--- src/rtl/uart_rx.sv ---
// 8N1 UART receiver with 2-flop synchronizer, 3-sample majority vote and FWFT receive FIFO.
// Latency: byte visible on rd_valid_o/rd_data_o 993 cycles after the start edge is first sampled (defaults).
// Backpressure: rd_ready_i pops the FIFO head; a good byte arriving while the FIFO is full (and not popped) is dropped with overflow_o.
module uart_rx #(
    parameter int CLK_HZ     = 12000000,
    parameter int BAUD       = 115200,
    parameter int FIFO_DEPTH = 4
) (
    input  logic       sys_clk_i,
    input  logic       sys_rst_i,
    input  logic       uart_rx_i,
    output logic [7:0] rd_data_o,
    output logic       rd_valid_o,
    input  logic       rd_ready_i,
    output logic       frame_err_o,
    output logic       overflow_o,
    output logic       busy_o
);
    localparam int CPB  = CLK_HZ / BAUD;
    localparam int HALF = CPB / 2;
    localparam int CW   = $clog2(CPB);
    localparam int AW   = $clog2(FIFO_DEPTH);

    localparam logic [CW-1:0] C_LAST = CW'(CPB - 1);
    localparam logic [CW-1:0] C_SMP0 = CW'(HALF - 1);
    localparam logic [CW-1:0] C_SMP1 = CW'(HALF);
    localparam logic [CW-1:0] C_DEC  = CW'(HALF + 1);
    localparam logic [CW-1:0] C_ONE  = CW'(1);
    localparam logic [AW:0]   P_ONE  = (AW + 1)'(1);

    typedef enum logic [2:0] {
        S_IDLE,
        S_START,
        S_DATA,
        S_STOP,
        S_WAIT_HIGH
    } state_t;

    logic          r_sync1;
    logic          r_sync2;
    state_t        r_state;
    logic [CW-1:0] r_cnt;
    logic [2:0]    r_bit;
    logic [7:0]    r_shift;
    logic          r_smp0;
    logic          r_smp1;
    logic          r_frame_err;
    logic          r_overflow;
    logic [7:0]    r_mem [FIFO_DEPTH];
    logic [AW:0]   r_wr_ptr;
    logic [AW:0]   r_rd_ptr;

    logic w_rx_s;
    logic w_maj;
    logic w_dec;
    logic w_push_req;
    logic w_full;
    logic w_empty;
    logic w_pop;
    logic w_push;

    assign w_rx_s = r_sync2;
    // Third sample is the live synchronized line in the decision cycle.
    assign w_maj  = (r_smp0 & r_smp1) | (r_smp0 & w_rx_s) | (r_smp1 & w_rx_s);
    assign w_dec  = (r_cnt == C_DEC);

    // A good stop bit hands the shifted byte to the FIFO in the decision cycle itself.
    assign w_push_req = (r_state == S_STOP) && w_dec && w_maj;

    assign w_empty = (r_wr_ptr == r_rd_ptr);
    assign w_full  = (r_wr_ptr[AW] != r_rd_ptr[AW]) &&
                     (r_wr_ptr[AW-1:0] == r_rd_ptr[AW-1:0]);
    assign w_pop   = rd_ready_i && !w_empty;
    assign w_push  = w_push_req && (!w_full || w_pop);

    assign rd_data_o   = r_mem[r_rd_ptr[AW-1:0]];
    assign rd_valid_o  = !w_empty;
    assign frame_err_o = r_frame_err;
    assign overflow_o  = r_overflow;
    assign busy_o      = (r_state != S_IDLE);

    // Two-flop synchronizer; idles high so reset never looks like a start edge.
    always_ff @(posedge sys_clk_i) begin
        if (sys_rst_i) begin
            r_sync1 <= 1'b1;
            r_sync2 <= 1'b1;
        end else begin
            r_sync1 <= uart_rx_i;
            r_sync2 <= r_sync1;
        end
    end

    // Frame FSM: bit timing, majority sampling, data shift and frame-error pulse.
    always_ff @(posedge sys_clk_i) begin
        if (sys_rst_i) begin
            r_state     <= S_IDLE;
            r_cnt       <= '0;
            r_bit       <= '0;
            r_shift     <= '0;
            r_smp0      <= 1'b1;
            r_smp1      <= 1'b1;
            r_frame_err <= 1'b0;
        end else begin
            r_frame_err <= 1'b0;
            if (r_state != S_IDLE && r_state != S_WAIT_HIGH) begin
                r_cnt <= (r_cnt == C_LAST) ? '0 : r_cnt + C_ONE;
                if (r_cnt == C_SMP0) r_smp0 <= w_rx_s;
                if (r_cnt == C_SMP1) r_smp1 <= w_rx_s;
            end
            case (r_state)
                S_IDLE: begin
                    r_cnt <= '0;
                    if (!w_rx_s) r_state <= S_START;
                end
                S_START: begin
                    if (w_dec && w_maj) begin
                        r_state <= S_IDLE;
                    end else if (r_cnt == C_LAST) begin
                        r_state <= S_DATA;
                        r_bit   <= '0;
                    end
                end
                S_DATA: begin
                    if (w_dec) r_shift <= {w_maj, r_shift[7:1]};
                    if (r_cnt == C_LAST) begin
                        if (r_bit == 3'd7) r_state <= S_STOP;
                        else               r_bit   <= r_bit + 3'd1;
                    end
                end
                S_STOP: begin
                    if (w_dec) begin
                        if (w_maj) begin
                            r_state <= S_IDLE;
                        end else begin
                            r_frame_err <= 1'b1;
                            r_state     <= S_WAIT_HIGH;
                        end
                    end
                end
                S_WAIT_HIGH: begin
                    if (w_rx_s) r_state <= S_IDLE;
                end
                default: r_state <= S_IDLE;
            endcase
        end
    end

    // FIFO pointers and overflow pulse; a pop in the same cycle frees room for a push into a full FIFO.
    always_ff @(posedge sys_clk_i) begin
        if (sys_rst_i) begin
            r_wr_ptr   <= '0;
            r_rd_ptr   <= '0;
            r_overflow <= 1'b0;
        end else begin
            if (w_push) r_wr_ptr <= r_wr_ptr + P_ONE;
            if (w_pop)  r_rd_ptr <= r_rd_ptr + P_ONE;
            r_overflow <= w_push_req && w_full && !w_pop;
        end
    end

    // FIFO storage; contents need no reset since validity comes from the pointers.
    always_ff @(posedge sys_clk_i) begin
        if (w_push) r_mem[r_wr_ptr[AW-1:0]] <= r_shift;
    end
endmodule

--- config.mk ---
export PLATFORM = ihp-sg13g2
export DESIGN_NAME = uart_rx
export DESIGN_NICKNAME = d
export VERILOG_FILES = /design/src/rtl/uart_rx.sv
export SDC_FILE = /design/constraint.sdc
export NUM_CORES = 1
export LEC_CHECK = 0
export ABC_AREA = 1
export BUFFER_PORTS_ARGS = -buffer_cell sg13g2_buf_2
export CORE_UTILIZATION = 55
export DETAILED_ROUTE_END_ITERATION = 8
export PLACE_DENSITY = 0.76
export SETUP_SLACK_MARGIN = 0.3
export SLEW_MARGIN = 20
export SYNTH_ARGS = -nofsm -noshare
export SYNTH_HDL_FRONTEND = slang
export SYNTH_SLANG_ARGS = --single-unit
--- constraint.sdc ---
create_clock -name sys_clk_i -period 1.6 [get_ports sys_clk_i]
set_input_delay 0.16 -clock sys_clk_i [delete_from_list [all_inputs] [get_ports sys_clk_i]]
set_output_delay 0.16 -clock sys_clk_i [all_outputs]
set_load 0.02 [all_outputs]
--- ihp-sg13g2_excerpts/config.mk ---
# Some lines of ihp-sg13g2/config.mk
# A value set with ?= is a default, which the design's own settings replace.
export DONT_USE_CELLS += \
sg13g2_lgcp_1 \
sg13g2_sighold \
sg13g2_slgcp_1 \
sg13g2_dfrbp_2
export IO_PLACER_V ?= Metal2
export IO_PLACER_H ?= Metal3
export MIN_ROUTING_LAYER    ?= Metal2
export MAX_ROUTING_LAYER    ?= Metal5
--- ihp-sg13g2_excerpts/tech.lef ---
# Some lines of ihp-sg13g2/lef/sg13g2_tech.lef
LAYER Metal1
  TYPE ROUTING ;
  DIRECTION HORIZONTAL ;
  PITCH 0.42 ;
  WIDTH 0.16 ;
END Metal1
LAYER Metal2
  TYPE ROUTING ;
  DIRECTION VERTICAL ;
  PITCH 0.48 ;
  WIDTH 0.20 ;
END Metal2
LAYER Metal3
  TYPE ROUTING ;
  DIRECTION HORIZONTAL ;
  PITCH 0.42 ;
  WIDTH 0.20 ;
END Metal3
LAYER Metal4
  TYPE ROUTING ;
  DIRECTION VERTICAL ;
  PITCH 0.48 ;
  WIDTH 0.20 ;
END Metal4
LAYER Metal5
  TYPE ROUTING ;
  DIRECTION HORIZONTAL ;
  PITCH 0.42 ;
  WIDTH 0.20 ;
END Metal5
# Some lines of ihp-sg13g2/lef/sg13g2_stdcell.lef
SITE CoreSite
  CLASS CORE ;
  SIZE 0.48 BY 3.78 ;
END CoreSite
--- ihp-sg13g2_excerpts/setRC.tcl ---
# Some lines of ihp-sg13g2/setRC.tcl
# Resistance in kohm and capacitance in pF, per um of wire. Final timing uses extracted values instead.
set_layer_rc -layer Metal2 -resistance 2.53519E-03 -capacitance 1.69121E-04
set_layer_rc -layer Metal3 -resistance 1.54329E-03 -capacitance 1.82832E-04
set_layer_rc -layer Metal4 -resistance 6.31424E-04 -capacitance 1.66454E-04
set_layer_rc -layer Metal5 -resistance 6.84051E-04 -capacitance 8.57431E-05
set_wire_rc -signal -resistance 2.07259E-03 -capacitance 1.73072E-04
set_wire_rc -clock -resistance 2.48603E-03 -capacitance 1.44812E-04
--- ihp-sg13g2_excerpts/cells.lib ---
/* An excerpt, not the whole library; the values are those that the flow read. Cells: for some kinds
   of gate, the type with the most instances after synthesis. Some cells of the worst setup path
   after synthesis are included. Some of that path's arcs have their delay table, with only the
   index points near the path's slews and loads. Where several tables fit an arc's edges, the
   slowest sets its delay; tables that set no delay on this path are left out. Everything else is
   left out. */
/* ihp-sg13g2/lib/sg13g2_stdcell_typ_1p20V_25C.lib */
library (sg13g2_stdcell_typ_1p20V_25C) {
  delay_model : table_lookup;
  capacitive_load_unit (1,pf);
  leakage_power_unit : "1pW";
  time_unit : "1ns";
  voltage_unit : "1V";
  nom_temperature : 25;
  nom_voltage : 1.2;
  operating_conditions (sg13g2_stdcell_typ_1p20V_25C) {
    process : 1;
    temperature : 25;
    voltage : 1.2;
  }
  lu_table_template (TIMING_DELAY_7x7ds1) {
    variable_1 : input_net_transition;
    variable_2 : total_output_net_capacitance;
  }
  cell (sg13g2_a21oi_1) {
    area : 9.072;
    cell_leakage_power : 114.477;
    pin (Y) {
      direction : "output";
      function : "!((A1*A2)+B1)";
      max_capacitance : 0.3;
    }
    pin (A1) {
      direction : "input";
      capacitance : 0.00301392;
    }
    pin (A2) {
      direction : "input";
      capacitance : 0.00304949;
    }
    pin (B1) {
      direction : "input";
      capacitance : 0.00287829;
    }
  }
  cell (sg13g2_buf_8) {
    area : 23.5872;
    pin (X) {
      direction : "output";
      function : "A";
      max_capacitance : 2.4;
      timing () {
        related_pin : "A";
        timing_sense : positive_unate;
        timing_type : combinational;
        cell_rise (TIMING_DELAY_7x7ds1) {
          index_1 ("0.0966, 0.174, 0.3294");
          index_2 ("0.001, 0.1872");
          values ( \
            "0.0936785, 0.167695", \
            "0.118276, 0.194256", \
            "0.153844, 0.234287" \
          );
        }
      }
    }
    pin (A) {
      direction : "input";
      capacitance : 0.00856578;
    }
  }
  cell (sg13g2_dfrbpq_1) {
    area : 48.9888;
    cell_leakage_power : 510.516;
    pin (Q) {
      direction : "output";
      function : "IQ";
      max_capacitance : 0.3;
      timing () {
        related_pin : "CLK";
        timing_sense : non_unate;
        timing_type : rising_edge;
        cell_fall (TIMING_DELAY_7x7ds1) {
          index_1 ("0.0186, 0.0966");
          index_2 ("0.001, 0.0234");
          values ( \
            "0.154285, 0.209118", \
            "0.191894, 0.246853" \
          );
        }
      }
    }
    pin (CLK) {
      direction : "input";
      capacitance : 0.00276968;
    }
    pin (D) {
      direction : "input";
      capacitance : 0.00141962;
    }
    pin (RESET_B) {
      direction : "input";
      capacitance : 0.00508666;
    }
    ff (IQ,IQN) {
      clear : "RESET_B'";
      clocked_on : "CLK";
      next_state : "D";
    }
  }
  cell (sg13g2_inv_1) {
    area : 5.4432;
    cell_leakage_power : 63.0032;
    pin (Y) {
      direction : "output";
      function : "!(A)";
      max_capacitance : 0.3;
    }
    pin (A) {
      direction : "input";
      capacitance : 0.00286745;
    }
  }
  cell (sg13g2_inv_4) {
    area : 10.8864;
    pin (Y) {
      direction : "output";
      function : "!(A)";
      max_capacitance : 1.2;
      timing () {
        related_pin : "A";
        timing_sense : negative_unate;
        timing_type : combinational;
        cell_rise (TIMING_DELAY_7x7ds1) {
          index_1 ("0.0186, 0.0966, 0.174");
          index_2 ("0.001, 0.0936");
          values ( \
            "0.01671, 0.0844096", \
            "0.031066, 0.126824", \
            "0.0379709, 0.16034" \
          );
        }
      }
    }
    pin (A) {
      direction : "input";
      capacitance : 0.0112211;
    }
  }
  cell (sg13g2_nand2_1) {
    area : 7.2576;
    cell_leakage_power : 81.2456;
    pin (Y) {
      direction : "output";
      function : "!(A*B)";
      max_capacitance : 0.3;
    }
    pin (A) {
      direction : "input";
      capacitance : 0.00288593;
    }
    pin (B) {
      direction : "input";
      capacitance : 0.00297812;
    }
  }
  cell (sg13g2_nand2_2) {
    area : 10.8864;
    pin (Y) {
      direction : "output";
      function : "!(A*B)";
      max_capacitance : 0.6;
      timing () {
        related_pin : "A";
        timing_sense : negative_unate;
        timing_type : combinational;
        cell_fall (TIMING_DELAY_7x7ds1) {
          index_1 ("0.0186, 0.0966, 0.174");
          index_2 ("0.001, 0.0468, 0.078");
          values ( \
            "0.027759, 0.128487, 0.194985", \
            "0.0486642, 0.169885, 0.237191", \
            "0.0604594, 0.205843, 0.277278" \
          );
        }
      }
    }
    pin (A) {
      direction : "input";
      capacitance : 0.00559162;
    }
    pin (B) {
      direction : "input";
      capacitance : 0.00571313;
    }
  }
  cell (sg13g2_nor2_2) {
    area : 10.8864;
    pin (Y) {
      direction : "output";
      function : "!(A+B)";
      max_capacitance : 0.3;
      timing () {
        related_pin : "B";
        timing_sense : negative_unate;
        timing_type : combinational;
        cell_rise (TIMING_DELAY_7x7ds1) {
          index_1 ("0.0186, 0.0966, 0.174, 0.3294");
          index_2 ("0.001, 0.0234, 0.039");
          values ( \
            "0.0310609, 0.0993172, 0.144975", \
            "0.0515849, 0.133242, 0.179925", \
            "0.062146, 0.161613, 0.212425", \
            "0.0767924, 0.204997, 0.266687" \
          );
        }
      }
    }
    pin (A) {
      direction : "input";
      capacitance : 0.00580332;
    }
    pin (B) {
      direction : "input";
      capacitance : 0.00560432;
    }
  }
  cell (sg13g2_nor3_2) {
    area : 16.3296;
    pin (Y) {
      direction : "output";
      function : "!(A+B+C)";
      max_capacitance : 0.6;
      timing () {
        related_pin : "B";
        timing_sense : negative_unate;
        timing_type : combinational;
        cell_rise (TIMING_DELAY_7x7ds1) {
          index_1 ("0.0186, 0.0966");
          index_2 ("0.001, 0.0468");
          values ( \
            "0.0646975, 0.269395", \
            "0.0892436, 0.298488" \
          );
        }
      }
    }
    pin (A) {
      direction : "input";
      capacitance : 0.00575969;
    }
    pin (B) {
      direction : "input";
      capacitance : 0.0057518;
    }
    pin (C) {
      direction : "input";
      capacitance : 0.00557185;
    }
  }
  cell (sg13g2_o21ai_1) {
    area : 9.072;
    cell_leakage_power : 126.64;
    pin (Y) {
      direction : "output";
      function : "!((A1+A2)*B1)";
      max_capacitance : 0.3;
      timing () {
        related_pin : "B1";
        timing_sense : negative_unate;
        timing_type : combinational;
        when : "(!A1 * A2)";
        cell_rise (TIMING_DELAY_7x7ds1) {
          index_1 ("0.0186, 0.0966");
          index_2 ("0.001, 0.0234");
          values ( \
            "0.0262113, 0.103863", \
            "0.049992, 0.147256" \
          );
        }
      }
    }
    pin (A1) {
      direction : "input";
      capacitance : 0.00337155;
    }
    pin (A2) {
      direction : "input";
      capacitance : 0.0033406;
    }
    pin (B1) {
      direction : "input";
      capacitance : 0.00320963;
    }
  }
}
* Cells and area after synthesis, for the excerpt's cell types *
instances and area
  library cell                   number  area of all instances (sq um)
  nand2_1                        71      515.3
  dfrbpq_1                       67      3282.2
  o21ai_1                        47      426.4
  inv_1                          40      217.7
  a21oi_1                        35      317.5
  nand2_2                        8       87.1
  buf_8                          3       70.8
  inv_4                          2       21.8
  nor2_2                         2       21.8
  nor3_2                         1       16.3
  types not in the excerpt (17)  87      799.8
  all cells                      363     5776.7

* Worst setup path after synthesis, arc by arc *
No wires, ideal clock.

start of the path
  path type = register -> register
  clock arrival at the launching flip-flop = 0.0000 ns

arc by arc
  library cell  arc       transitions   slew at the input (ns)  load capacitance (pF)  cell delay (ns)  arrival at the output (ns)
  dfrbpq_1      CLK -> Q  rise -> fall  0.0000                  0.0170                 0.1843           0.1843
  inv_4         A -> Y    fall -> rise  0.0602                  0.0057                 0.0286           0.2129
  nand2_2       A -> Y    rise -> fall  0.0212                  0.0117                 0.0523           0.2652
  nor3_2        B -> Y    fall -> rise  0.0503                  0.0118                 0.1231           0.3883
  nand3_1       A -> Y    rise -> fall  0.1115                  0.0084                 0.1223           0.5105
  nor2b_2       A -> Y    fall -> rise  0.1051                  0.0086                 0.0779           0.5885
  nand2_2       A -> Y    rise -> fall  0.0680                  0.0283                 0.1088           0.6973
  nor2_2        B -> Y    fall -> rise  0.0996                  0.0263                 0.1430           0.8403
  buf_8         A -> X    rise -> rise  0.1317                  0.0396                 0.1204           0.9606
  nand2_2       A -> Y    rise -> fall  0.0378                  0.0031                 0.0378           0.9984
  o21ai_1       B1 -> Y   fall -> rise  0.0265                  0.0014                 0.0301           1.0285

at the end point
  arrival time = 1.0285 ns
  required time = 1.4736 ns
  setup slack = 0.4451 ns

==> flow_results.org <==
** Global route
- Across every metal layer, demand over resource in global routing totals 0.0669.
- The via count of the first global-routing pass was 2,506.
- Pin count of the biggest net entering global routing :: 17
- Global routing finished with a remaining overflow of 0.
- Initial antenna violation count :: 0
- The first global-routing pass estimated 14,300 µm of wire.

** STA
- The final hold violation count came to 0.
- Period minus WS final :: 1260 ps
- Share of the cycle needed by the critical path after routing :: 0.785
- Derived from the worst setup path, the maximum achievable clock frequency is 796 MHz.
- Number of max-fanout violations in the final report :: 1
- Final setup vio count :: 0
- Across the routed clock network, the largest skew measured is 2.67 ps.
- Summed over all failing endpoints, the final setup total negative slack is 0 ps.
- Fin. max-slew vios :: 0
- In this run the tightest slew margin relative to its limit is 0.908.
- Unrepaired setup endpoints after global routing :: true
- At the pin with the least slew margin, the transition time is 232 ps.

** Drt
- Detailed routing placed a total of 3620 µm of wire on Metal3.
- For this block, the via count after detailed routing is 2,676.
- Final routed wire length divided by cell count :: 18.0 µm
- Routed vias/inst :: 5.32
- The first detailed-routing pass took 4 iterations.
- The count of nets left with antenna violations once routing finished came out at 0.
- First-iteration detailed-routing DRC count :: 149
- For this run, design rule violations remaining after detail routing come to 0.
- Wire segments on Metal4 add up to 298 µm in the final route.
- The final layout contains routed wiring with a total length of 9030 µm.
- After detailed routing, the wire length on Metal2 is 5120 µm.

** Finish
- Of the cells placed in the final design, the portion with a size suffix greater than 1 is 0.147.
- Final net count :: 496
- Area growth syn-to-layout :: 24.5%
- Summing all multi-input logic gate instances after layout gives 0.00215 mm².
- With fillers left out, the area of the finished cells amounts to 0.00719 mm².
- Summing all flip-flop and latch instances after layout gives 0.00329 mm².
- Fill cell count :: 473
- The repair_antennas step left the layout with diodes totalling 0.

** Outcome
- The flow ran to the end, but the final reports show violations.
- The final reports fail on max-fanout violations.

** Placement
- PortBufs :: 15
- At the end of routability-driven placement, the weighted congestion stood at 0.448.
- Post-place instance area :: 0.00639 mm²
- Summed over all nets, the half-perimeter wirelength after detailed placement is 6380 µm.

** Clock network
- CTS saw 67 sinks.
- Clock buffer count from CTS :: 17
- Maximum level of the CTS H-tree :: 4
- Clock tree synthesis selected as its root buffer the cell sg13g2_buf_4.
- In this run the deepest clock path goes through 2 buffers.
- After clock tree synthesis, the clock-pin slew on the worst setup and hold paths is 30 ps.
- Worst skew pair latency :: 330 ps
- TritonCTS built the clock tree.

** Critical path
- Standard cell with the maximum stage delay on the critical path :: sg13g2_nor3_1
- Critical path fanouts, max :: 8
- Family with the most delay on the worst path :: simple AND/OR/NAND/NOR gates
- Data arrival time of the worst path :: 1460 ps
- Crit end category :: flop
- The critical path in this run is classified as flop to flop.
- Startpoint type of the worst setup path :: flop
- Together, buffers and inverters on the worst path number 3.
- In this design, the critical path's most frequently occurring cell is sg13g2_nand2_2.
- Required time at the worst-slack endpoint :: 1800 ps
- Worst stage delay on the critical path :: 220 ps
- The critical path goes through inv_1, nor3_1, nor2b_2, nand2_2, inv_4, nand2_2, buf_4, o21ai_1.

** Yosys
- The synthesized netlist contains 27 unique library cells.
- Post-synthesis register bit count :: 67
- Top cell types by occurrence after synthesis :: 71 x sg13g2_nand2_1, 67 x sg13g2_dfrbpq_1, 47 x sg13g2_o21ai_1
- Most frequently used cell type in the post-synthesis netlist :: sg13g2_nand2_1
- Share of the synthesized area in the top cell type :: 0.568
- Synthesized area per cell :: 15.9 µm²
- Of the synthesized area, sequential elements account for 0.568.
- For this run, the number of Yosys warnings is 1.
- The mapped netlist covers 0.00578 mm².
- Cell taking the most area after synthesis :: sg13g2_dfrbpq_1
- Primary FF master, synth :: sg13g2_dfrbpq_1
- Cells after synthesis :: 363
- Top area cells in the synthesized netlist :: sg13g2_dfrbpq_1 57%, sg13g2_nand2_1 8.9%, sg13g2_o21ai_1 7.4%

** Floorplan
- Vertical extent of the die :: 137 µm
- Tap cell count :: 0
- In this run the horizontal extent of the chip is 137 µm.
- The region available for standard cell placement spans 0.0100 mm².
- 16 I/O pins were placed.
- In this run the core area contains 26 standard-cell rows.
- Floorplan die area :: 0.0189 mm²
- Initial standard-cell utilization of the core :: 0.578

** Power
- Largest vdd supply drop :: 5230 µV
- Power per cell area :: 523 mW/mm²
- In this run the static leakage power is 0.214 µW.

** Worst hold path
- The tightest min-delay check is of the input port to flop type.

** Job
- Max-cap violations in this run came to 0.
state kept, by name (all words and copies together), names as in the netlist, 3 cells and up, named ones only:
register,count
r_state,3
r_shift,8
r_cnt,7
r_wr_ptr,3
r_bit,3
r_mem,32
r_rd_ptr,3
where the power goes:
group          switching, µW  total, µW  internal (µW)
combinational            153        237           84.5
sequential              12.2       2270           2260
clock                    476       1250            777
total                    641       3760           3120
placed cells by master (no fill, tap or decap), types with 20 or more instances in the layout:
cell type,n
sg13g2_nand2_1,68
sg13g2_tiehi,67
sg13g2_dfrbpq_1,62
sg13g2_inv_1,53
sg13g2_o21ai_1,47
sg13g2_a21oi_1,33
sg13g2_buf_1,25
sg13g2_buf_8,21
sg13g2_nor2_1,20
sg13g2_buf_2,20
cells by family (layout without fill, tap and decap cells):
group | count (synthesis) | after routing | synth area share
buffers and inverters | 54 | 128 | 0.0663
AO/OA/AOI/OAI | 91 | 91 | 0.146
other | 1 | 67 | 0.00126
flip-flops | 67 | 67 | 0.568
XOR/XNOR | 5 | 5 | 0.0126
AND/OR/NAND/NOR | 145 | 145 | 0.206
worst paths after layout:
check,cells after the start,slack [ps],to,startpoint
setup / recovery,8,340,r_mem[1][6],r_state[0]
hold / removal,3,80,r_rd_ptr[0],rd_ready_i
hold reg to reg,1,280,r_sync2,r_sync1
setup reg to reg,8,340,r_mem[1][6],r_state[0]
stage by stage:
stage               power [µW]  instances   util  hold slack (ps)  setup slack (ps)
global route              3900        503  0.719             65.0               258
detailed placement        2520        451  0.639              268               175
global placement          2510        451  0.639              257               236
CTS                       3780        490  0.694             59.2               300
floorplan                 2460        429      -              253               445
finish                    3760        503  0.719             77.7               344
timing repair:
item                                   CTS  global route
hold buffers                             2             0
setup buffers                            7            13
setup endpoints to repair               28            52
endpoints found under the hold margin    5             0
gates resized for setup                  4            34
pin swaps                                3             5
worst reg2reg max path, stage delays in order (launching register included):
cell and delay (ps):
sg13g2_dfrbpq_1 190, sg13g2_inv_1 70, sg13g2_nor3_1 220, sg13g2_nor2b_2 190
sg13g2_nand2_2 100, sg13g2_inv_4 50, sg13g2_nand2_2 110, sg13g2_buf_4 130
sg13g2_o21ai_1 80
layer usage:
layer   track usage  part of all wire  vias to the layer above
Metal1            -                 -                     1447
Metal2        0.177              0.57                     1174
Metal3        0.100              0.40                       55
Metal4            0             0.033                        0
Metal5            0                 0                        -
final cells by class:
cell class              instances  share of cell area
clock buffers                  17              0.0545
clock inverters                13             0.00984
inverters                      43              0.0343
multi-input cells             241               0.299
flip-flops and latches         67               0.458
tie cells                      67              0.0676
repair buffers                 55              0.0774
No activity file was read; power rests on OpenSTA's default activity.
